<file path="config.mk">
export PLATFORM = asap7
export DESIGN_NAME = gpi_debounce_evt
export DESIGN_NICKNAME = d
export VERILOG_FILES = /design/src/rtl/gpi_debounce_evt.sv
export SDC_FILE = /design/constraint.sdc
export NUM_CORES = 1
export LEC_CHECK = 0
export ABC_AREA = 0
export BUFFER_PORTS_ARGS = -buffer_cell BUFx2_ASAP7_75t_R
export CELL_PAD_IN_SITES_DETAIL_PLACEMENT = 0
export CELL_PAD_IN_SITES_GLOBAL_PLACEMENT = 1
export CORE_MARGIN = 1
export CORE_UTILIZATION = 49
export CORNER = BC
export CTS_CLUSTER_SIZE = 10
export DETAILED_ROUTE_END_ITERATION = 10
export GPL_TIMING_DRIVEN = 0
export PLACE_DENSITY_LB_ADDON = 0.15
export SLEW_MARGIN = 15
export SYNTH_ARGS = -nofsm -noshare
export SYNTH_HDL_FRONTEND = slang
export SYNTH_SLANG_ARGS = --single-unit
</file>
<file path="constraint.sdc">
# times in ps, capacitances in fF
create_clock -name clk_sys_i -period 240 [get_ports clk_sys_i]
set_input_delay 48 -clock clk_sys_i [delete_from_list [all_inputs] [get_ports clk_sys_i]]
set_output_delay 48 -clock clk_sys_i [all_outputs]
set_load 0.5 [all_outputs]
</file>
<file path="src/rtl/gpi_debounce_evt.sv">
// GPI conditioning: synchroniser, per-channel debounce,
// edge pulses and sticky clearable events with one interrupt.
module gpi_debounce_evt #(
  parameter int GpiWidth       = 8,
  parameter int SyncStages     = 2,
  parameter int DebounceCycles = 50000
) (
  input  logic                clk_sys_i,
  input  logic                rst_sys_i,
  input  logic [GpiWidth-1:0] gp_raw_i,
  input  logic [GpiWidth-1:0] rise_en_i,
  input  logic [GpiWidth-1:0] fall_en_i,
  input  logic [GpiWidth-1:0] evt_clr_i,
  output logic [GpiWidth-1:0] gp_o,
  output logic [GpiWidth-1:0] rise_pulse_o,
  output logic [GpiWidth-1:0] fall_pulse_o,
  output logic [GpiWidth-1:0] evt_o,
  output logic                irq_o
);

  localparam int CntW = $clog2(DebounceCycles + 1);
  localparam logic [CntW-1:0] CntMax =
    CntW'(DebounceCycles - 1);

  logic [GpiWidth-1:0] sync_q [SyncStages];
  logic [GpiWidth-1:0] sync;

  logic [CntW-1:0] cnt_q [GpiWidth];
  logic [CntW-1:0] cnt_d [GpiWidth];

  logic [GpiWidth-1:0] acc;
  logic [GpiWidth-1:0] gp_q, gp_d;
  logic [GpiWidth-1:0] rise_q, rise_d;
  logic [GpiWidth-1:0] fall_q, fall_d;
  logic [GpiWidth-1:0] evt_q, evt_d;

  always_ff @(posedge clk_sys_i) begin
    if (rst_sys_i) begin
      for (int s = 0; s < SyncStages; s++) begin
        sync_q[s] <= '0;
      end
    end else begin
      sync_q[0] <= gp_raw_i;
      for (int s = 1; s < SyncStages; s++) begin
        sync_q[s] <= sync_q[s-1];
      end
    end
  end

  assign sync = sync_q[SyncStages-1];

  // A mismatch must persist for DebounceCycles samples in a row.
  always_comb begin
    acc = '0;
    for (int i = 0; i < GpiWidth; i++) begin
      cnt_d[i] = '0;
      if (sync[i] != gp_q[i]) begin
        if (cnt_q[i] == CntMax) begin
          acc[i] = 1'b1;
        end else begin
          cnt_d[i] = cnt_q[i] + 1'b1;
        end
      end
    end
  end

  always_comb begin
    gp_d   = gp_q ^ acc;
    rise_d = acc & sync;
    fall_d = acc & ~sync;
    // Set dominates clear.
    evt_d  = (rise_q & rise_en_i)
           | (fall_q & fall_en_i)
           | (evt_q & ~evt_clr_i);
  end

  always_ff @(posedge clk_sys_i) begin
    if (rst_sys_i) begin
      for (int i = 0; i < GpiWidth; i++) begin
        cnt_q[i] <= '0;
      end
      gp_q   <= '0;
      rise_q <= '0;
      fall_q <= '0;
      evt_q  <= '0;
    end else begin
      for (int i = 0; i < GpiWidth; i++) begin
        cnt_q[i] <= cnt_d[i];
      end
      gp_q   <= gp_d;
      rise_q <= rise_d;
      fall_q <= fall_d;
      evt_q  <= evt_d;
    end
  end

  assign gp_o         = gp_q;
  assign rise_pulse_o = rise_q;
  assign fall_pulse_o = fall_q;
  assign evt_o        = evt_q;
  assign irq_o        = |evt_q;

endmodule
</file>
==> reports/results.txt, run 1 <==
The flow ran to the end, and the final reports show no timing, DRC or antenna violations. The layout overhead on the synthesized area was 13.3%; the data arrival time of the critical path was 182 ps. Before CTS, the worst setup slack after placement is 31.6 ps. The global-route total usage across every layer came out at 0.0845. The number of nets in the synthesized netlist was 864; the area of the core was 229 µm².

The amount of wire on M4 after detailed routing is 112 µm, and the buffer levels on the longest clock path is 2. The worst setup path is captured at an output pin. The critical path class was reg -> out. The tools report the fraction of the yosys area taken by sequential cells as 0.452.

The class of the worst hold path was in -> reg. In the post-synthesis netlist, the biggest area contributors are DFFHQNx1 45%, OR4x1 5.8%, OAI21x1 4.7%. The share of Yosys cell area claimed by the top area cell type is 0.452, and the required time of the worst setup path is 192 ps.

The initial core utilization is 0.495. STA classifies the critical path startpoint as a register. The tools report the detailed-placement wirelength estimate as 1500 µm. The netlist area before placement is 114 µm². The tool flagged a number of max-cap violations equal to 0. The tools report the total power as 0.00226 W.

In this run the static leakage power is 80.0 nW. The share of layout cells above drive strength 1 came out at 0.295. The average cell area after synthesis was 0.137 µm². The multi-input combinational cells in the finished layout cover a total of 55.6 µm².

67 I/O pins were placed. Synthesis instantiated 29 different standard cells from the library. The vias after detailed routing was 7536; the die boundary width was 17.2 µm. Among all flip-flop cells after synthesis, the most frequent one is DFFHQNx1. The run gives 962 as the number of nets in the final layout. The detail route stage leaves a number of antenna-violating nets equal to 0. The tools report the buffer cell driving the clock tree root as BUFx4. In this run, synthesis produced a sequential element count of 176. After detailed routing, the number of remaining DRC violations is 0. The number of fill cells was 1201; the total inserted antenna cells was 0.

In the final routing, the length of wire on M2 measures 836 µm. The clock tree synthesis step divided the H-tree into 4 levels. Setup repair after global routing left no endpoint under its margin. First-pass GRT wire length: 3370 µm. The routed length per instance is 1.94 µm. Clock skew on the completed layout was measured at 6.19 ps.

The die span in y came out at 17.2 µm. Setup slack closes at 10.0 ps. The number of instances in the synthesized netlist is 830.

The count of buffers added on input and output ports is 66. The number of warnings issued by yosys was 1; the clock latency on the worst-skew pair was 64 ps. The count of pins over their slew limit came out at 0. The logs give 2040 µm for the total wire length and 297 µm² for the die area. The final-layout setup total negative slack is 0 ps, and the via count of the first global-routing pass is 7436. Dividing the detail-routed via count by the number of cells gives 7.16. DFFHQNx1 is the most common cell in the netlist. Of all nets on the critical path, the largest fanout is 3.

The run gives 0 as the final global-route overflow total. The largest total area in the synthesized netlist belongs to DFFHQNx1. The clock transition at the registers of the reported paths works out to 14 ps. The clock net in this run drives a total of 176 sinks. For the worst flop-to-flop path, the logic depth is 6.

The first-pass iteration count of the detailed router came out at 4. The largest net degree at the start of global routing was 17. The fmax is 4350 MHz. The number of DRC violations after detailed-routing iteration 0 is 166.

The post-route core utilization was 0.561. The floorplan row count is 56, and the routability-driven placement congestion ratio is 0.532. The number of hold violations in the final report was 0.

The detailed router used layers up to and including M5. The part of the cycle the worst path needs is 0.958, and the number of buffers inserted during clock tree synthesis is 17. The peak supply drop came out at 7640 µV. TritonCTS built the clock tree. The time the final worst path needs with I/O delays and setup was 230 ps; the normalized max-slew margin was 0.831. Registers take 51.3 µm².

For the pin with the worst max-slew slack, the measured transition is 54.2 ps. Summed over all nets, wire length on M3 after detailed routing comes to 1050 µm. Dividing total power by cell area gives a power density of 17500 nW/µm². The worst hold path passes through 3 cells.

Sorting the synthesized cells by how often they occur yields 176 x DFFHQNx1, 89 x INVx1, 65 x OR4x1. The share of async-settable or async-resettable flops after synthesis is 0, and the count of endpoints failing setup in the final report is 0.
==> critical path, cell delays in order (launching register included) <==
cell and delay (ps):
DFFHQNx2 47, AND4x1 23, AND5x1 28, INVx1 7, BUFx2 13
==> layout make-up <==
type                            instances  share of cell area
Sequential cell                       176               0.399
Clock buffer                           24              0.0414
Buffer                                 34              0.0219
Multi-Input combinational cell        531               0.432
Inverter                               89              0.0302
Tap cell                              112              0.0254
Timing Repair Buffer                   79              0.0453
Clock inverter                          7             0.00532
==> layer usage <==
metal  vias up  global-route usage
M1        3112                   -
M2        4087               0.189
M3         286               0.178
M4          51              0.0243
M5           0              0.0188
M6           0                   0
M7           -                   0
==> timing repair <==
item | 4_1_cts | 5_1_grt
hold buffers | 8 | 0
setup buffers | 0 | 5
resized for setup | 1 | 0
pin swaps | 0 | 1
endpoints found under the setup margin | 1 | 1
endpoints found under the hold margin | 8 | 0
==> path summary, 6_finish.rpt <==
| kind | startpoint | end | slack [ps] |
|---|---|---|---|
| worst max-delay path | evt_o[2] | irq_o | 10 |
| worst min-delay path | evt_clr_i[3] | evt_o[3] | 4 |
| worst min register to register | sync_q[0][3] | sync_q[0][11] | 30 |
| worst max register to register | cnt_q[1][32] | cnt_q[1][46] | 28 |
==> cells in the final DEF (no fill, tap or decap), types with 2 or more instances in the layout <==
cell	instances
BUFx6f	4
BUFx10	16
OR2x2	26
OR5x1	16
AND4x2	8
AND3x2	12
NOR2x1	23
OAI21x1	46
DFFHQNx1	175
BUFx2	102
OA211x2	8
AO21x1	2
BUFx3	8
NOR3x1	15
INVx5	3
AND3x1	60
AND2x2	27
AND4x1	51
OA31x2	3
BUFx24	3
OA21x2	8
AO22x1	8
BUFx12	2
OR3x2	2
XOR2x2	23
INVx3	2
INVx6	2
OR4x1	65
XNOR2x2	14
OR3x1	50
AOI21x1	5
NAND2x1	57
INVx1	89
==> state kept, by name (all words and copies together) (netlist names) <==
signal        flops
gp_o              8
fall_pulse_o      8
sync_q           16
cnt_q           128
evt_o             8
rise_pulse_o      8
==> cells by family after synthesis <==
kind of cell,Yosys count,synth area share
flops,176,0.452
buf+inv,123,0.0590
xor+xnor,37,0.0522
simple gates,413,0.351
compound gates,81,0.0864
==> power breakdown <==
group / internal (W) / switching, W
Combinational: 0.0000231 / 0.0000241
Sequential: 0.00111 / 0.00000601
Clock: 0.000651 / 0.000441
Total: 0.00178 / 0.000471
==> metrics by stage <==
step / cells / instance area [µm²] / hold WS (ps)
global placement: 1008 / 122 / 33.1
floorplan: 830 / 114 / 32.8
CTS: 1047 / 128 / 2.65
detailed placement: 1008 / 122 / 33.1
global route: 1052 / 129 / 0.535
finish: 1052 / 129 / 3.54
Power figures use the tool's default switching activity.
==> inputs of run 2 (changes only) <==
--- a/config.mk
+++ b/config.mk
@@ -10,7 +10,7 @@
 export CELL_PAD_IN_SITES_DETAIL_PLACEMENT = 0
 export CELL_PAD_IN_SITES_GLOBAL_PLACEMENT = 1
 export CORE_MARGIN = 1
-export CORE_UTILIZATION = 49
+export CORE_UTILIZATION = 44
 export CORNER = BC
 export CTS_CLUSTER_SIZE = 10
 export DETAILED_ROUTE_END_ITERATION = 10
==> constraint.sdc (replaced) <==
# times in ps, capacitances in fF
create_clock -name clk_sys_i -period 192 [get_ports clk_sys_i]
set_input_delay 38.4 -clock clk_sys_i [delete_from_list [all_inputs] [get_ports clk_sys_i]]
set_output_delay 38.4 -clock clk_sys_i [all_outputs]
set_load 0.5 [all_outputs]
==> run 2 against run 1 <==
The flow now finishes with violations (negative setup slack). Flip-flop and latch count unchanged. Die area increased by 10%. First-iteration DRC count decreased by 5.4%.
==> reports/results.txt, run 2 (synthesized netlist as in run 1, its figures left out) <==
The time the final worst path needs with I/O delays and setup is 219 ps. Internal cell power: 0.00219 W. After clock tree synthesis, the clock-pin slew on the worst setup and hold paths is 15 ps.

Post-layout instance count excluding filler cells: 1136. The analysis attributes to cell leakage a power of 90.9 nW. The run gives 0.496 as the relative contribution of sequential cells to total power.

For this run the aggregate overflow at the end of global routing stands at 0. From left edge to right edge, the die measures 18.1 µm. The count of nets left with antenna violations once routing finished came out at 0. STA classifies the critical path startpoint as a register.

The part of the total power dissipated in the clock network was 0.477; the fmax was 4570 MHz. The initial core utilization came out at 0.445. The commonest non-fill, non-tap cell in the layout is DFFHQNx1.

Counting along the longest clock path gives a buffer depth of 2. The number of port buffers works out to 66. The type of destination of the critical path is an output pin.

Among all stages on the critical path, the largest delay is contributed by DFFHQNx2. The floorplan row count was 59. In the final layout, the registers with the most flip-flops are cnt_q (128), sync_q (16). Routability-driven placement finished with a final weighted congestion of 0.542. The switching part of the total works out to 0.220.

The number of hold violations in the final report is 0. The checks that failed: negative setup slack. The first global-routing pass estimated 3380 µm of wire. The required time of the worst setup path came out at 154 ps. The peak supply drop is 8350 µV. The number of DRC violations after detailed-routing iteration 0 is 157. The run finished, with violations left. Dividing the detail-routed wire length by the instance count gives 1.85 µm.

The tools report the via count of the first global-routing pass as 7443. The part of the cycle the worst path needs is 1.14. The critical path is of the reg -> out type. The count of pins over their slew limit was 0; the flip-flop count of the largest register, all copies and words added was 128. CTS saw 176 sinks.

The top fanout value on the critical path is 2. In this run the worst hold path is classified as in -> reg. The clock tree synthesis step divided the H-tree into 4 levels. The global-route total usage across every layer was 0.0777; the die area was 326 µm². Data arrival time of the critical path: 180 ps. At the pin with the least slew margin, the transition time is 52.7 ps.

The kind of cell with the highest combined delay along the critical path is simple AND/OR/NAND/NOR gates. Post-route core utilization: 0.533. The area of placed instances came out at 122 µm². The root buffer cell chosen for the clock tree is BUFx4.

TritonCTS built the clock tree. Normalized max-slew margin: 0.835. For this run, design rule violations remaining after detail routing come to 0.

The clock latency on the worst-skew pair came out at 64 ps. After routing the design area is 136 µm². Power spent charging and discharging nets: 0.000618 W. In this run the count of I/O pins placed on the die edge is 67. Dividing the detail-routed via count by the number of cells gives 6.93. Count of endpoints failing setup in the final report: 1.

cnt_q holds more flip-flops than any other register. The final-layout setup total negative slack is -26.8 ps. The total wire length is 2100 µm. Setup repair after global routing could not meet its margin everywhere. The worst slack on hold paths is 2.21 ps, and the layout overhead on the synthesized area is 19.9%. The tools report the total inserted antenna cells as 0. Die span in y: 18.1 µm. The tools report the worst setup slack after layout as -26.8 ps. Together, buffers and inverters on the worst path number 2. The tools report the detailed-placement wirelength estimate as 1500 µm. After detailed placement, the design holds a cell count of 1014. Setup slack on the worst reg-to-reg path comes out at 1 ps. The share of layout cells above drive strength 1 works out to 0.362. Between clock sinks in the finished design, the worst skew comes to 4.48 ps. Dividing total power by cell area gives a power density of 20600 nW/µm². Clock tree synthesis inserted a total of 17 buffers. The total area inside the core boundary comes to 255 µm². Entering global routing, the biggest net connects 17 pins. The number of maximum-capacitance violations is 0, and the number of nets in the final layout is 1039. Leaving out fill and tap cells, the most frequent cells in the layout are 163 x DFFHQNx1, 114 x BUFx2, 88 x INVx1, 68 x BUFx3, 64 x OR4x1.

The power share of the combinational group came out at 0.026. The tools report the vias after detailed routing as 7871. The first-pass iteration count of the detailed router is 4. The critical path goes through AND4x1 > AND5x1 > INVx1 > BUFx3.

The delay of the slowest cell on the worst path is 47 ps.
## run 2: cell types whose count changed in the layout (fill, tap and decap cells not counted), sizes merged
cell / before / now
CKINVDC: 0 / 2
BUF: 137 / 213
## run 2: routing by layer
metal | vias to the layer above | routed length [µm] | GRT usage
M5 | 0 | 39 | 0.0166
M7 | - | 0 | 0
M2 | 4275 | 862 | 0.174
M1 | 3267 | - | -
M3 | 284 | 1080 | 0.165
M4 | 45 | 116 | 0.0222
M6 | 0 | 0 | 0
## run 2: timing repair
item                                    in CTS  in global routing
cloned                                       0                  0
setup buffers                               29                 30
endpoints found under the setup margin      47                 35
hold endpoints to repair                    16                  5
resized for setup                           12                 12
pin swaps                                    8                 13
hold buffers                                24                  7
## run 2: final cells by class
cell class / count / area, µm²
buffer: 34 / 3.18
clock buffer: 23 / 4.94
clock inverter: 9 / 1.40
fill: 1308 / 119
inverter: 89 / 3.91
multi-input combinational: 531 / 55.6
sequential: 176 / 51.5
tap: 118 / 3.44
timing repair buffer: 156 / 12.2
## run 2: worst paths after layout
path / from / end / cells past startpoint
max: evt_o[2] / irq_o / 4
min: rst_sys_i / cnt_q[1][4] / 3
max reg2reg: cnt_q[1][16] / cnt_q[1][24] / 6
min reg2reg: sync_q[0][7] / sync_q[0][15] / 1
## run 2: tightest hold or removal path: cells and delay by family
family / cells / cell delay [ps]
and+or+nand+nor: 1 / 14
buffers and inverters: 1 / 12
AOI/OAI and AO/OA: 1 / 12
## run 2: per-stage QoR
stage	worst slack [ps]	power, W
after detailed placement	-11.7	0.00150
after global placement	-9.72	0.00150
after CTS	-26.8	0.00282
after floorplan	-1.14	0.00147
final	-26.8	0.00281
after global routing	-32.4	0.00287
## run 2: power groups by stage
| stage | sequential (W) | combinational (W) | clock (W) |
|---|---|---|---|
| 6_report | 0.00139 | 0.0000740 | 0.00134 |
| 5_1_grt | 0.00139 | 0.0000779 | 0.00140 |
| 4_1_cts | 0.00140 | 0.0000700 | 0.00136 |
| 3_5_place_dp | 0.00144 | 0.0000561 | 0 |
| 3_3_place_gp | 0.00144 | 0.0000556 | 0 |
| 2_1_floorplan | 0.00144 | 0.0000330 | 0 |
==> inputs of run 3 (changes only) <==
--- a/config.mk
+++ b/config.mk
@@ -9,6 +9,7 @@
 export BUFFER_PORTS_ARGS = -buffer_cell BUFx2_ASAP7_75t_R
 export CELL_PAD_IN_SITES_DETAIL_PLACEMENT = 0
 export CELL_PAD_IN_SITES_GLOBAL_PLACEMENT = 1
+export CORE_ASPECT_RATIO = 0.75
 export CORE_MARGIN = 1
 export CORE_UTILIZATION = 44
 export CORNER = BC
==> run 3 against run 2 <==
The run still ends with negative setup slack unresolved. Sequential share of layout area up 0.69 points. Critical path type unchanged. Core utilization down 0.91 points. Clock skew down 0.17 ps. Largest power group unchanged.
==> reports/results.txt, run 3 (synthesized netlist as in run 1, its figures left out) <==
CTS placed an instance of BUFx4 at the clock tree root. In this run the tool buffered the top-level ports with 66 buffer cells. For the global-route total usage across every layer, the log shows 0.0811.

The time the final worst path needs with I/O delays and setup works out to 220 ps. First-pass GRT wire length: 3480 µm. The relative contribution of sequential cells to total power was 0.533; the peak supply drop was 8170 µV. Counting tap cells, the placed design contains a total of 998 instances. The layout overhead on the synthesized area was 17.6%. The clock transition at the registers of the reported paths is 14 ps, and the data arrival time of the critical path is 182 ps. The required time of the worst setup path came out at 154 ps. At the pin with the least slew margin, the transition time is 55.8 ps. Power spread over the standard cell area amounts to 19600 nW/µm². Internal cell power: 0.00202 W. The final global-route overflow total is 0, and the routability-driven placement congestion ratio is 0.550.

In the routed layout, each cell is associated on average with a via count of 7.15. In this run the horizontal extent of the chip is 20.6 µm. The static power due to leakage came out at 88.7 nW. The logs give 0.826 for the normalized max-slew margin and 1540 µm for the detailed-placement wirelength estimate. The checks that failed: negative setup slack. The share of layout cells above drive strength 1 came out at 0.355. After the first detailed-routing iteration, the DRC count stood at 120.

The power share of the combinational group is 0.028, and the part of the total power dissipated in the clock network is 0.439. Clock tree synthesis found a total of 176 sinks. The logs give 0 for the number of hold violations in the final report and 0 for the number of nets with antenna violations after detailed routing. Register containing the most flip-flops in the final layout: cnt_q.

The kind of start point of the critical path was a register. The initial core utilization was 0.445; the number of buffers inserted during clock tree synthesis was 17. The repair_antennas step left the layout with diodes totalling 0. Leaving out fill and tap cells, the most frequent cells in the layout are 166 x DFFHQNx1, 113 x BUFx2, 89 x INVx1, 64 x BUFx3, 63 x OR4x1. The clock arrives with 4.31 ps of skew. The count of endpoints failing setup in the final report came out at 1.

After detailed routing, the number of remaining DRC violations is 0. The area of placed instances is 122 µm², and the post-route core utilization is 0.524. The worst setup slack after layout came out at -27.9 ps.

The class of the worst hold path was in -> reg. After routing the design area is 134 µm². Max-cap violations in this run came to 0. The area of the core was 255 µm². The tools report the first-pass iteration count of the detailed router as 3. The run gives 2170 µm as the total wire length. The run finished, with violations left. Power spent charging and discharging nets: 0.000602 W. The commonest non-fill, non-tap cell in the layout was DFFHQNx1.

After the last flow step, the layout net total stands at 1032. After detailed routing, the average wire length per cell comes to 1.95 µm. The flip-flop count of the largest register, all copies and words added is 128, and the largest net degree at the start of global routing is 17. The logs give 0.00262 W for the total power and 1113 for the post-layout instance count excluding filler cells.

The type of destination of the critical path was an output pin. The run gives 0 as the count of pins over their slew limit. The via count of the first global-routing pass was 7611; the floorplan row count was 51. Before CTS, the worst setup slack after placement is -11.4 ps. The largest registers in the layout are cnt_q (128), sync_q (16).

In this run the vertical extent of the chip is 15.9 µm. Die area: 327 µm². The top fanout value on the critical path came out at 2. The part of the cycle the worst path needs is 1.15. For this block, the via count after detailed routing is 7963. Based on the critical path, the design can be clocked at up to 4550 MHz.

In this run the count of I/O pins placed on the die edge is 67. The clock tree synthesis step divided the H-tree into 4 levels. The critical path in this run is classified as reg -> out. TritonCTS built the clock tree. The clock latency on the worst-skew pair is 63 ps. Setup repair after global routing could not meet its margin everywhere. Number of fill cells: 1299. The switching part of the total is 0.230, and the buffer levels on the longest clock path is 2.
==> run 3: changes by cell type in the layout (fill, tap and decap cells not counted), sizes merged <==
| cell | change |
|---|---|
| BUF | -9 |
| CKINVDC | -2 |
| INV | +4 |
==> run 3: power groups by stage <==
| stage | registers [W] | clock network [W] | logic, W |
|---|---|---|---|
| 2_1_floorplan | 0.00144 | 0 | 0.0000330 |
| 3_3_place_gp | 0.00144 | 0 | 0.0000553 |
| 3_5_place_dp | 0.00144 | 0 | 0.0000559 |
| 4_1_cts | 0.00140 | 0.00116 | 0.0000701 |
| 5_1_grt | 0.00139 | 0.00120 | 0.0000768 |
| 6_report | 0.00139 | 0.00115 | 0.0000731 |
==> run 3: layout make-up <==
| cell class | instances | area, µm² | share of cell area |
|---|---|---|---|
| buffer | 33 | 3.11 | 0.0232 |
| clock buffer | 21 | 3.86 | 0.0289 |
| clock inverter | 11 | 0.991 | 0.00742 |
| inverter | 89 | 3.89 | 0.0291 |
| multi-input combinational | 531 | 55.6 | 0.416 |
| sequential | 176 | 51.5 | 0.385 |
| tap | 102 | 2.97 | 0.0223 |
| timing repair buffer | 150 | 11.8 | 0.0879 |
==> run 3: timing repair <==
| item | in CTS | in global routing |
|---|---|---|
| setup buffers | 20 | 35 |
| gates resized for setup | 11 | 10 |
| endpoints found under the hold margin | 22 | 3 |
| hold buffers | 26 | 3 |
| pin swaps | 6 | 15 |
| setup endpoints to repair | 57 | 60 |
==> run 3: final timing paths <==
kind           startpoint           end  slack, ps  cells after the start
max              evt_o[5]         irq_o        -28                      4
min reg2reg  sync_q[0][0]  sync_q[0][8]         32                      1
max reg2reg  cnt_q[1][20]  cnt_q[1][24]          3                      6
min          fall_en_i[5]      evt_o[5]          3                      3
==> run 3: per-layer routing <==
metal  wire [µm]  GRT usage
M2           910      0.184
M3          1070      0.167
M4           129     0.0214
M5            63     0.0211
M6             0          0
M7             0          0
==> run 3: through the flow <==
step | hold WS [ps] | setup TNS (ps)
detailed placement | 33.1 | -396
CTS | 0.180 | -36.1
floorplan | 32.8 | -1.14
global route | 0.115 | -38.2
finish | 3.32 | -27.9
global placement | 33.2 | -280
==> run 3: worst max-delay path: stages, from the launching register on <==
cell	delay, ps
DFFHQNx1	44
AND4x1	27
AND5x1	28
INVx1	7
BUFx3	12
